===== src/rtl/regfile_writeback_queue.sv =====
// In-order writeback queue in front of the register file's single write port.
// Also forwards the newest still-pending value of any register to readers.
module regfile_writeback_queue #(
   parameter int DEPTH  = 4,
   parameter int DATA_W = 32,
   parameter int ADDR_W = 5
) (
   input  logic                    clk_i,
   input  logic                    rst_i,
   input  logic                    wb_valid_i,
   output logic                    wb_ready_o,
   input  logic [ADDR_W-1:0]       wb_addr_i,
   input  logic [DATA_W-1:0]       wb_data_i,
   input  logic                    wr_grant_i,
   output logic                    regwrite_o,
   output logic [ADDR_W-1:0]       writeaddr_o,
   output logic [DATA_W-1:0]       writedata_o,
   input  logic [ADDR_W-1:0]       rsaddr_i,
   input  logic [ADDR_W-1:0]       rtaddr_i,
   output logic                    rs_hit_o,
   output logic [DATA_W-1:0]       rs_data_o,
   output logic                    rt_hit_o,
   output logic [DATA_W-1:0]       rt_data_o,
   output logic [$clog2(DEPTH):0]  count_o
);

   localparam int PTR_W = $clog2(DEPTH);
   localparam int CNT_W = PTR_W + 1;

   logic [PTR_W-1:0]  head_reg, head_next;
   logic [PTR_W-1:0]  tail_reg, tail_next;
   logic [CNT_W-1:0]  count_reg, count_next;
   logic [DEPTH-1:0]  valid_reg;
   logic [ADDR_W-1:0] addr_reg [DEPTH];
   logic [DATA_W-1:0] data_reg [DEPTH];

   logic not_empty;
   logic push;
   logic pop;

   // Ready comes from registered occupancy only, so a pop never opens a slot in the same cycle.
   assign not_empty  = (count_reg != '0);
   assign wb_ready_o = (count_reg < CNT_W'(DEPTH));
   assign push       = wb_valid_i & wb_ready_o & (wb_addr_i != '0);
   assign pop        = not_empty & wr_grant_i;

   assign regwrite_o  = pop;
   assign writeaddr_o = not_empty ? addr_reg[head_reg] : '0;
   assign writedata_o = not_empty ? data_reg[head_reg] : '0;
   assign count_o     = count_reg;

   always_comb begin
      head_next  = head_reg;
      tail_next  = tail_reg;
      count_next = count_reg;
      if (pop) begin
         head_next = head_reg + PTR_W'(1);
      end
      if (push) begin
         tail_next = tail_reg + PTR_W'(1);
      end
      case ({push, pop})
         2'b10:   count_next = count_reg + CNT_W'(1);
         2'b01:   count_next = count_reg - CNT_W'(1);
         default: count_next = count_reg;
      endcase
   end

   // Push and pop never target the same slot: push needs a free slot, pop needs an occupied one.
   always_ff @(posedge clk_i) begin
      if (rst_i) begin
         head_reg  <= '0;
         tail_reg  <= '0;
         count_reg <= '0;
         valid_reg <= '0;
         for (int i = 0; i < DEPTH; i++) begin
            addr_reg[i] <= '0;
            data_reg[i] <= '0;
         end
      end else begin
         head_reg  <= head_next;
         tail_reg  <= tail_next;
         count_reg <= count_next;
         if (pop) begin
            valid_reg[head_reg] <= 1'b0;
         end
         if (push) begin
            valid_reg[tail_reg] <= 1'b1;
            addr_reg[tail_reg]  <= wb_addr_i;
            data_reg[tail_reg]  <= wb_data_i;
         end
      end
   end

   // Entries viewed oldest-first starting at head; higher index is younger.
   logic [PTR_W-1:0]  age_slot  [DEPTH];
   logic [DEPTH-1:0]  age_valid;
   logic [ADDR_W-1:0] age_addr  [DEPTH];
   logic [DATA_W-1:0] age_data  [DEPTH];

   for (genvar gi = 0; gi < DEPTH; gi++) begin : g_age
      assign age_slot[gi]  = head_reg + PTR_W'(gi);
      assign age_valid[gi] = valid_reg[age_slot[gi]];
      assign age_addr[gi]  = addr_reg[age_slot[gi]];
      assign age_data[gi]  = data_reg[age_slot[gi]];
   end

   // Port 0 serves rs, port 1 serves rt; the last match in age order is the youngest.
   for (genvar gp = 0; gp < 2; gp++) begin : g_look
      logic [ADDR_W-1:0] look_addr;
      logic [DEPTH-1:0]  match;
      logic              hit;
      logic [DATA_W-1:0] data;

      assign look_addr = (gp == 0) ? rsaddr_i : rtaddr_i;

      for (genvar gi = 0; gi < DEPTH; gi++) begin : g_match
         assign match[gi] = age_valid[gi] & (age_addr[gi] == look_addr);
      end

      always_comb begin
         hit  = 1'b0;
         data = '0;
         if (look_addr != '0) begin
            for (int k = 0; k < DEPTH; k++) begin
               if (match[k]) begin
                  hit  = 1'b1;
                  data = age_data[k];
               end
            end
         end
      end
   end

   assign rs_hit_o  = g_look[0].hit;
   assign rs_data_o = g_look[0].data;
   assign rt_hit_o  = g_look[1].hit;
   assign rt_data_o = g_look[1].data;

endmodule


===== config.mk =====
export PLATFORM = asap7
export DESIGN_NAME = regfile_writeback_queue
export DESIGN_NICKNAME = d
export VERILOG_FILES = /design/src/rtl/regfile_writeback_queue.sv
export SDC_FILE = /design/constraint.sdc
export NUM_CORES = 1
export LEC_CHECK = 0
export ABC_CLOCK_PERIOD_IN_PS = 580
export BUFFER_PORTS_ARGS = -buffer_cell BUFx2_ASAP7_75t_R
export CAP_MARGIN = 20
export CORE_UTILIZATION = 60
export CORNER = TC
export CTS_CLUSTER_SIZE = 10
export DETAILED_ROUTE_END_ITERATION = 12
export GPL_TIMING_DRIVEN = 0
export PLACE_DENSITY_LB_ADDON = 0.3
export SLEW_MARGIN = 5
export SYNTH_ARGS = -nofsm -noshare
export SYNTH_HDL_FRONTEND = slang
export SYNTH_SLANG_ARGS = --single-unit

===== constraint.sdc =====
# times in ps, capacitances in fF
create_clock -name clk_i -period 580 [get_ports clk_i]
set_input_delay 29 -clock clk_i [delete_from_list [all_inputs] [get_ports clk_i]]
set_output_delay 29 -clock clk_i [all_outputs]
set_load 0.5 [all_outputs]

==> results of run 1 <==
[metal layers]
metal,share of wire [%],vias to the layer above,GRT usage [%]
M1,-,7475,-
M2,33,10730,44.57
M3,43,2492,33.59
M4,21,213,8.734
M5,2.2,2,2.673
M6,0.029,0,0
M7,0,-,0
[kinds of logic (layout without fill, tap and decap cells)]
logic type | Yosys count | after routing | synth area share [%]
DFF | 161 | 161 | 21.60
and+or+nand+nor | 680 | 680 | 27.72
AOI/OAI and AO/OA | 766 | 766 | 38.37
xor gates and xnor gates | 38 | 38 | 2.803
buffers and inverters | 329 | 592 | 9.510
[final timing paths]
check | from | end | slack [ps] | cells after the start
min reg2reg | data_reg[0][19] | data_reg[0][19] | 64 | 2
max reg2reg | head_reg[1] | flop | 188 | 8
min | wb_data_i[21] | data_reg[3][21] | 2 | 4
max | head_reg[0] | rt_data_o[20] | 21 | 13
[cells in the final DEF (no fill, tap or decap)]
cell type / n
BUFx6f: 6
AND3x1: 19
AO22x1: 1
OR5x1: 4
INVx3: 7
OA21x2: 44
BUFx3: 5
DFFHQNx1: 161
BUFx2: 416
AND4x2: 1
INVx2: 1
INVx1: 132
OR4x1: 5
BUFx4f: 1
AND2x2: 178
NOR3x1: 3
AO32x1: 63
AND5x1: 1
XOR2x2: 5
AO211x2: 6
AOI21x1: 39
OAI21x1: 115
NAND2x1: 274
BUFx10: 17
NAND3x1: 3
AOI22x1: 2
OR2x2: 3
XNOR2x2: 33
BUFx24: 5
AND4x1: 6
AO221x1: 35
OR3x1: 128
INVx5: 1
BUFx4: 1
NOR2x1: 55
AOI211x1: 5
AO21x1: 253
OA211x2: 203
[layout make-up]
class | instances | share of cell area, %
Clock buffer | 24 | 2.383
Multi-Input combinational cell | 1484 | 61.19
Sequential cell | 161 | 19.18
Inverter | 133 | 2.383
Timing Repair Buffer | 231 | 6.880
Tap cell | 140 | 1.668
Clock inverter | 8 | 0.2502
Buffer | 196 | 6.064
[power breakdown]
part	switching [mW]	internal (mW)	total (mW)
Combinational	0.488	0.419	0.907
Clock	0.130	0.221	0.351
Sequential	0.0245	0.358	0.382
Total	0.643	0.997	1.64
[critical path, stage by stage (launching register included)]
cell	delay, ps
DFFHQNx1	54
BUFx6f	23
INVx2	15
BUFx3	33
BUFx3	34
AOI21x1	20
XNOR2x2	38
OA21x2	25
AOI21x1	14
AND4x2	50
NOR2x1	30
BUFx2	41
AO32x1	38
BUFx2	21
[what timing repair did]
action	CTS	global route
endpoints found under the hold margin	151	2
hold buffers	76	2
setup buffers	0	0
==> results.sh, run 1 <==
export IMPL_vias=20910
export IMPL_ys_types=33
export IMPL_start_kind="flop"
export IMPL_grt_ovfl_total=0
export IMPL_multi_input_area_um2=149.8
export IMPL_drt_m2_wl_um=2300
export IMPL_yosysTopAreaCellShare_pct=21.60
export IMPL_gp_congestion=0.6890
export IMPL_max_freq_ghz=1.790
export IMPL_post_drt_via_cell_ratio=8.797
export IMPL_clkTransAtPathRegs_ps=16
export IMPL_total_power_mw=1.641
export IMPL_placed_cell_area_um2=232.6
export IMPL_stdcell_area_um2=244.8
export IMPL_ant_nets=0
export IMPL_yosysMostFrequentCell="NAND2x1"
export IMPL_io_pins=159
export IMPL_yosys_most_used_dff="DFFHQNx1"
export IMPL_n_fill_cell=1965
export IMPL_skew_ps=6.361
export IMPL_nNetsFinal=2275
export IMPL_num_rows=70
export IMPL_fp_dieW_um=21.03
export IMPL_fin_crit_sh_pct=96.31
export IMPL_synth_async_reset_ratio_pct=0
export IMPL_seq_area_frac_synth_pct=21.60
export IMPL_avgSynthCellArea_um2=0.1101
export IMPL_synth_nets=2025
export IMPL_slew_headroom_pct=61.14
export IMPL_ir_drop_mv=2.393
export IMPL_hold_ws_ps=1.856
export IMPL_synth_top_area_cell="DFFHQNx1"
export IMPL_maxSlewViolCount=0
export IMPL_numCtsBuffers=17
export IMPL_cts_tree="built"
export IMPL_grt_max_degree=17
export IMPL_dr_wl_m3_um=2997
export IMPL_largest_reg_flops=128
export IMPL_setup_ws_ps=21.42
export IMPL_ff_latch_area_um2=46.95
export IMPL_drtIter0Drc=701
export IMPL_clock_latency_ps=86
export IMPL_worstPathArrival_ps=530
export IMPL_synth_area_top_cells="DFFHQNx1, NAND2x1, OA211x2"
export IMPL_io_buffer_count=153
export IMPL_critPathMaxFanout=10
export IMPL_start_util_pct=60.51
export IMPL_grt_pass1_vias=17870
export IMPL_tightest_slew_ps=124.3
export IMPL_drc=0
export IMPL_holdCritPathClass="input port to flop"
export IMPL_endpoint_kind="primary output"
export IMPL_utilization_pct=68.13
export IMPL_setup_tns_final_ps=0
export IMPL_grt_pass1_wl_um=10060
export IMPL_place_hpwl_um=5607
export IMPL_routed_wl_um=6898
export IMPL_grt_use_total_pct=18.29
export IMPL_firstDrtPassIters=4
export IMPL_critPathRequiredTime_ps=551
export IMPL_synthCells=1974
export IMPL_m4_length_um=1443
export IMPL_place_inst=2267
export IMPL_cts_resized=0
export IMPL_synth_warnings=1
export IMPL_p_leak_nw=261.3
export IMPL_cap_violations=0
export IMPL_die_h_um=21.03
export IMPL_cts_root_buffer="BUFx4"
export IMPL_wl_per_cell_um=2.902
export IMPL_clk_path_buf_depth=2
export IMPL_htree_num_levels=4
export IMPL_dieArea_um2=442.4
export IMPL_critPathKind="flop to primary output"
export IMPL_drive_gt1_share_pct=41.71
export IMPL_final_cells=2377
export IMPL_cts_sinks=161
export IMPL_hold_violations=0
export IMPL_rsz0062_at_grt="false"
export IMPL_num_antenna_cells=0
export IMPL_coreArea_um2=359.3
export IMPL_status="complete, no violations"
export IMPL_powerDensity_mw_per_mm2=6703
export IMPL_ys_seq_elements=161
export IMPL_netlist_area_um2=217.4
export IMPL_fin_crit_ps=558.6
export IMPL_syn_to_final_growth_pct=12.59
export IMPL_place_worst_setup_slack_ps=118.3
export IMPL_synth_top_cells_by_count="NAND2x1, AO21x1, OA211x2"
export IMPL_setup_violations=0
No activity file was read; power rests on OpenSTA's default activity.
==> inputs of run 2 (changes only) <==
Settings changed: PLACE_DENSITY set to 0.91, PLACE_DENSITY_LB_ADDON 0.3 to not set.
==> results.sh, run 2 (same netlist as run 1, synthesis figures left out) <==
export IMPL_powerDensity_mw_per_mm2=6509
export IMPL_grt_pass1_vias=18280
export IMPL_endpoint_kind="primary output"
export IMPL_crit_slowest_cell="DFFHQNx1"
export IMPL_n_fill_cell=1736
export IMPL_worstPathArrival_ps=533
export IMPL_critPathKind="flop to primary output"
export IMPL_num_rows=70
export IMPL_dieArea_um2=442.4
export IMPL_ff2ff_path_depth=9
export IMPL_coreArea_um2=359.3
export IMPL_gp_congestion=0.7100
export IMPL_comb_power_share_pct=57.3
export IMPL_final_cells=2376
export IMPL_start_kind="flop"
export IMPL_setup_tns_final_ps=0
export IMPL_critPathRequiredTime_ps=551
export IMPL_total_power_mw=1.585
export IMPL_maxSlewViolCount=0
export IMPL_holdCritPathClass="input port to flop"
export IMPL_grt_pass1_wl_um=10040
export IMPL_place_inst=2267
export IMPL_ant_nets=0
export IMPL_fin_crit_ps=561.8
export IMPL_numCtsBuffers=17
export IMPL_drtIter0Drc=746
export IMPL_status="complete, no violations"
export IMPL_power_internal_mw=0.9389
export IMPL_cts_root_buffer="BUFx4"
export IMPL_wl_per_cell_um=2.879
export IMPL_clkTransAtPathRegs_ps=16
export IMPL_crit_buf_inv=6
export IMPL_p_leak_nw=259.0
export IMPL_worstHoldPathCells=4
export IMPL_swShare_pct=40.73
export IMPL_die_h_um=21.03
export IMPL_critPathLaunch="head_reg[0]"
export IMPL_critPathMaxFanout=10
export IMPL_tightest_slew_ps=128.7
export IMPL_rrSetupSlack_ps=190
export IMPL_drive_gt1_share_pct=41.68
export IMPL_routed_wl_um=6841
export IMPL_ir_drop_mv=2.299
export IMPL_io_pins=159
export IMPL_crit_cells=13
export IMPL_drc=0
export IMPL_max_stage_delay_ps=54
export IMPL_start_util_pct=60.51
export IMPL_fin_crit_sh_pct=96.86
export IMPL_hold_violations=0
export IMPL_clk_path_buf_depth=2
export IMPL_cap_violations=0
export IMPL_cts_resized=0
export IMPL_clock_latency_ps=85
export IMPL_path_cells="BUFx6f -> INVx2 -> BUFx3 -> BUFx3 -> AOI21x1 -> XNOR2x2 -> OA21x2 -> AOI21x1 -> AND4x2 -> NOR2x1 -> BUFx2 -> AO32x1 -> BUFx2"
export IMPL_nNetsFinal=2274
export IMPL_p_clk_share_pct=18.6
export IMPL_io_buffer_count=153
export IMPL_fp_dieW_um=21.03
export IMPL_grt_max_degree=17
export IMPL_r2r_end="valid_reg[0]"
export IMPL_grt_ovfl_total=0
export IMPL_slew_headroom_pct=59.80
export IMPL_switching_power_mw=0.6454
export IMPL_post_drt_via_cell_ratio=8.933
export IMPL_grt_use_total_pct=18.12
export IMPL_endpoint="rt_data_o[24]"
export IMPL_mostFrequentLayoutCell="BUFx2"
export IMPL_cts_sinks=161
export IMPL_firstDrtPassIters=6
export IMPL_largest_reg_flops=128
export IMPL_cts_tree="built"
export IMPL_power_frac_seq_pct=24.1
export IMPL_vias=21230
export IMPL_cp_top_family="buffers and inverters"
export IMPL_place_hpwl_um=5527
export IMPL_rsz0062_at_grt="false"
export IMPL_layout_common_cells="BUFx2, NAND2x1, AO21x1, OA211x2, AND2x2"
export IMPL_syn_to_final_growth_pct=11.99
export IMPL_max_freq_ghz=1.780
export IMPL_htree_num_levels=4
export IMPL_r2r_start="head_reg[0]"
export IMPL_setup_violations=0
export IMPL_num_antenna_cells=0
export IMPL_skew_ps=5.266
run 2: cell types whose count changed in the layout (fill, tap and decap cells not counted), sizes merged:
cell | previous run | this run
BUF | 451 | 448
INV | 141 | 143
run 2: power by group through the flow:
stage	registers [mW]	logic [mW]	clock network (mW)
2_1_floorplan	0.386	0.736	0
3_3_place_gp	0.391	0.862	0
3_5_place_dp	0.392	0.876	0
4_1_cts	0.381	0.886	0.291
5_1_grt	0.382	0.929	0.302
6_report	0.382	0.909	0.294
run 2: timing repair:
item,in CTS,in global routing
setup endpoints to repair,0,0
setup buffers,0,0
hold endpoints to repair,149,1
hold buffers,76,1
run 2: worst reg2reg max path, stage by stage (launching register included):
cell,delay (ps)
DFFHQNx1,54
BUFx6f,24
BUFx2,37
BUFx2,44
BUFx2,46
BUFx2,46
BUFx2,49
AND3x1,45
AO21x1,26
AOI21x1,10
run 2: worst min path at each step:
stage / start / endpoint / slack [ps]
detailed placement: data_reg[0][10] / data_reg[0][10] / 64
floorplan: wr_grant_i / count_o[2] / 45
finish: wb_data_i[21] / data_reg[0][21] / 1
global route: wb_data_i[21] / data_reg[0][21] / 0.7
global placement: data_reg[0][13] / data_reg[0][13] / 63
CTS: wb_data_i[21] / data_reg[0][21] / 0.2
run 2: final cells by class:
class | instances | area [um^2] | share of cell area, %
multi-input combinational | 1484 | 149.8 | 61.52
timing repair buffer | 230 | 16.77 | 6.887
inverter | 133 | 5.832 | 2.395
tap | 140 | 4.082 | 1.677
clock inverter | 10 | 0.8602 | 0.3533
clock buffer | 22 | 4.359 | 1.791
sequential | 161 | 46.95 | 19.28
buffer | 196 | 14.84 | 6.097
run 2: routing by layer:
| metal | up-vias | track usage (%) | wire (um) |
|---|---|---|---|
| M5 | 25 | 3.666 | 256 |
| M3 | 2689 | 34.63 | 3007 |
| M1 | 7473 | - | - |
| M7 | - | 0 | 0 |
| M6 | 0 | 0 | 16 |
| M4 | 343 | 8.600 | 1452 |
| M2 | 10700 | 41.74 | 2108 |
run 2: stage by stage:
stage,setup slack [ps],area (um^2),hold slack [ps],utilization (%)
6_report,18.20,243.5,0.9732,67.77
5_1_grt,8.797,243.5,0.6835,67.77
4_1_cts,27.90,243.4,0.2260,67.75
3_5_place_dp,119.1,232.6,63.54,64.75
3_3_place_gp,121.5,232.6,62.77,64.75
2_1_floorplan,187.7,217.4,44.75,-
==> inputs of run 3 (changes only) <==
Settings changed: PLACE_DENSITY 0.91 to 0.82.
==> results.sh, run 3 (same netlist as run 1, synthesis figures left out) <==
export IMPL_num_rows=70
export IMPL_place_hpwl_um=5688
export IMPL_skew_ps=6.429
export IMPL_clock_latency_ps=90
export IMPL_cts_tree="built"
export IMPL_gp_congestion=0.7018
export IMPL_routed_wl_um=7722
export IMPL_ant_nets=0
export IMPL_nNetsFinal=2274
export IMPL_tightest_slew_ps=118.0
export IMPL_worstHoldPathCells=5
export IMPL_maxSlewViolCount=0
export IMPL_placed_cell_area_um2=232.6
export IMPL_powerDensity_mw_per_mm2=6759
export IMPL_critPathMaxFanout=10
export IMPL_critPathLaunch="head_reg[0]"
export IMPL_max_freq_ghz=1.763
export IMPL_n_fill_cell=1996
export IMPL_clkTransAtPathRegs_ps=18
export IMPL_clk_path_buf_depth=2
export IMPL_num_antenna_cells=0
export IMPL_drt_m2_wl_um=2126
export IMPL_htree_num_levels=4
export IMPL_vias=21900
export IMPL_drc=0
export IMPL_post_drt_via_cell_ratio=9.220
export IMPL_fp_dieW_um=21.03
export IMPL_ir_drop_mv=3.236
export IMPL_layout_common_cells="BUFx2, NAND2x1, AO21x1, OA211x2, AND2x2"
export IMPL_critPathRequiredTime_ps=551
export IMPL_holdCritPathClass="input port to flop"
export IMPL_dieArea_um2=442.4
export IMPL_ff2ff_path_depth=9
export IMPL_largest_reg_flops=128
export IMPL_numCtsBuffers=17
export IMPL_r2r_start="head_reg[0]"
export IMPL_drtIter0Drc=617
export IMPL_status="complete, no violations"
export IMPL_p_leak_nw=261.3
export IMPL_fin_crit_sh_pct=97.82
export IMPL_setup_violations=0
export IMPL_io_pins=159
export IMPL_start_util_pct=60.51
export IMPL_stdcell_area_um2=245.0
export IMPL_fin_crit_ps=567.4
export IMPL_drive_gt1_share_pct=41.70
export IMPL_setup_tns_final_ps=0
export IMPL_cap_violations=0
export IMPL_cts_root_buffer="BUFx4"
export IMPL_cts_sinks=161
export IMPL_worstPathArrival_ps=538
export IMPL_wl_per_cell_um=3.251
export IMPL_grt_ovfl_total=0
export IMPL_firstDrtPassIters=6
export IMPL_endpoint_kind="primary output"
export IMPL_hold_ws_ps=3.426
export IMPL_start_kind="flop"
export IMPL_syn_to_final_growth_pct=12.71
export IMPL_grt_pass1_vias=18920
export IMPL_hp_start="wr_grant_i"
export IMPL_hold_violations=0
export IMPL_m4_length_um=1473
export IMPL_critPathKind="flop to primary output"
export IMPL_dr_wl_m3_um=3629
export IMPL_die_h_um=21.03
export IMPL_slew_headroom_pct=63.12
export IMPL_io_buffer_count=153
export IMPL_rsz0062_at_grt="false"
export IMPL_mostFrequentLayoutCell="BUFx2"
export IMPL_grt_use_total_pct=20.55
export IMPL_coreArea_um2=359.3
export IMPL_grt_pass1_wl_um=11000
export IMPL_grt_max_degree=17
[run 3: cell types whose count changed in the layout (fill, tap and decap cells not counted)]
cell and change:
BUFx24 +3, INVx6 +1, BUFx6f +1, BUFx4f -3
CKINVDCx5p33 +2, NOR2x2 +1, NOR2x1 -1, INVx3 -4
BUFx2 -1
[run 3: critical path, stage by stage, from the launching register on]
cell and delay [ps]:
DFFHQNx1 55, BUFx6f 23, INVx2 15, BUFx3 33
BUFx3 35, AOI21x1 21, XNOR2x2 38, OA21x2 26
AOI21x1 12, AND4x2 52, NOR2x2 26, BUFx2 39
AO32x1 41, BUFx2 23
[run 3: power by group]
group | switching (mW) | internal, mW | total (mW)
Combinational | 0.506 | 0.419 | 0.925
Clock | 0.147 | 0.206 | 0.352
Sequential | 0.0220 | 0.356 | 0.378
Total | 0.674 | 0.981 | 1.66
[run 3: worst paths after layout]
path                endpoint  slack (ps)
max             rt_data_o[2]          13
min               count_o[2]           3
max reg2reg     valid_reg[2]         170
min reg2reg  data_reg[0][25]          63
[run 3: metal layers]
metal / global-route usage [%] / up-vias / part of all wire [%]
M2: 43.35 / 11180 / 28
M3: 42.09 / 2717 / 47
M4: 7.486 / 496 / 19
M1: - / 7472 / -
M5: 7.156 / 34 / 5.9
M7: 0.07722 / - / 0.039
M6: 0 / 2 / 0.41
[run 3: final cells by class]
| cell class | count | area [um^2] | share of cell area, % |
|---|---|---|---|
| Buffer | 196 | 14.84 | 6.058 |
| Clock buffer | 22 | 5.322 | 2.172 |
| Clock inverter | 9 | 1.327 | 0.5415 |
| Inverter | 133 | 5.832 | 2.380 |
| Multi-Input combinational cell | 1484 | 149.8 | 61.15 |
| Sequential cell | 161 | 46.95 | 19.16 |
| Tap cell | 140 | 4.082 | 1.666 |
| Timing Repair Buffer | 230 | 16.84 | 6.873 |
[run 3: timing repair]
item / 4_1_cts / 5_1_grt
setup buffers: 0 / 1
setup endpoints to repair: 0 / 31
resized for setup: 0 / 1
hold buffers: 76 / 0
endpoints found under the hold margin: 151 / 0
[run 3: metrics by stage]
step / cells / util [%] / setup WS, ps / total power [mW]
CTS: 2374 / 68.15 / 9.175 / 1.629
detailed placement: 2267 / 64.75 / 107.2 / 1.281
global route: 2375 / 68.20 / 1.660 / 1.681
finish: 2375 / 68.20 / 12.63 / 1.656
global placement: 2267 / 64.75 / 107.8 / 1.270
floorplan: 1974 / - / 187.7 / 1.121
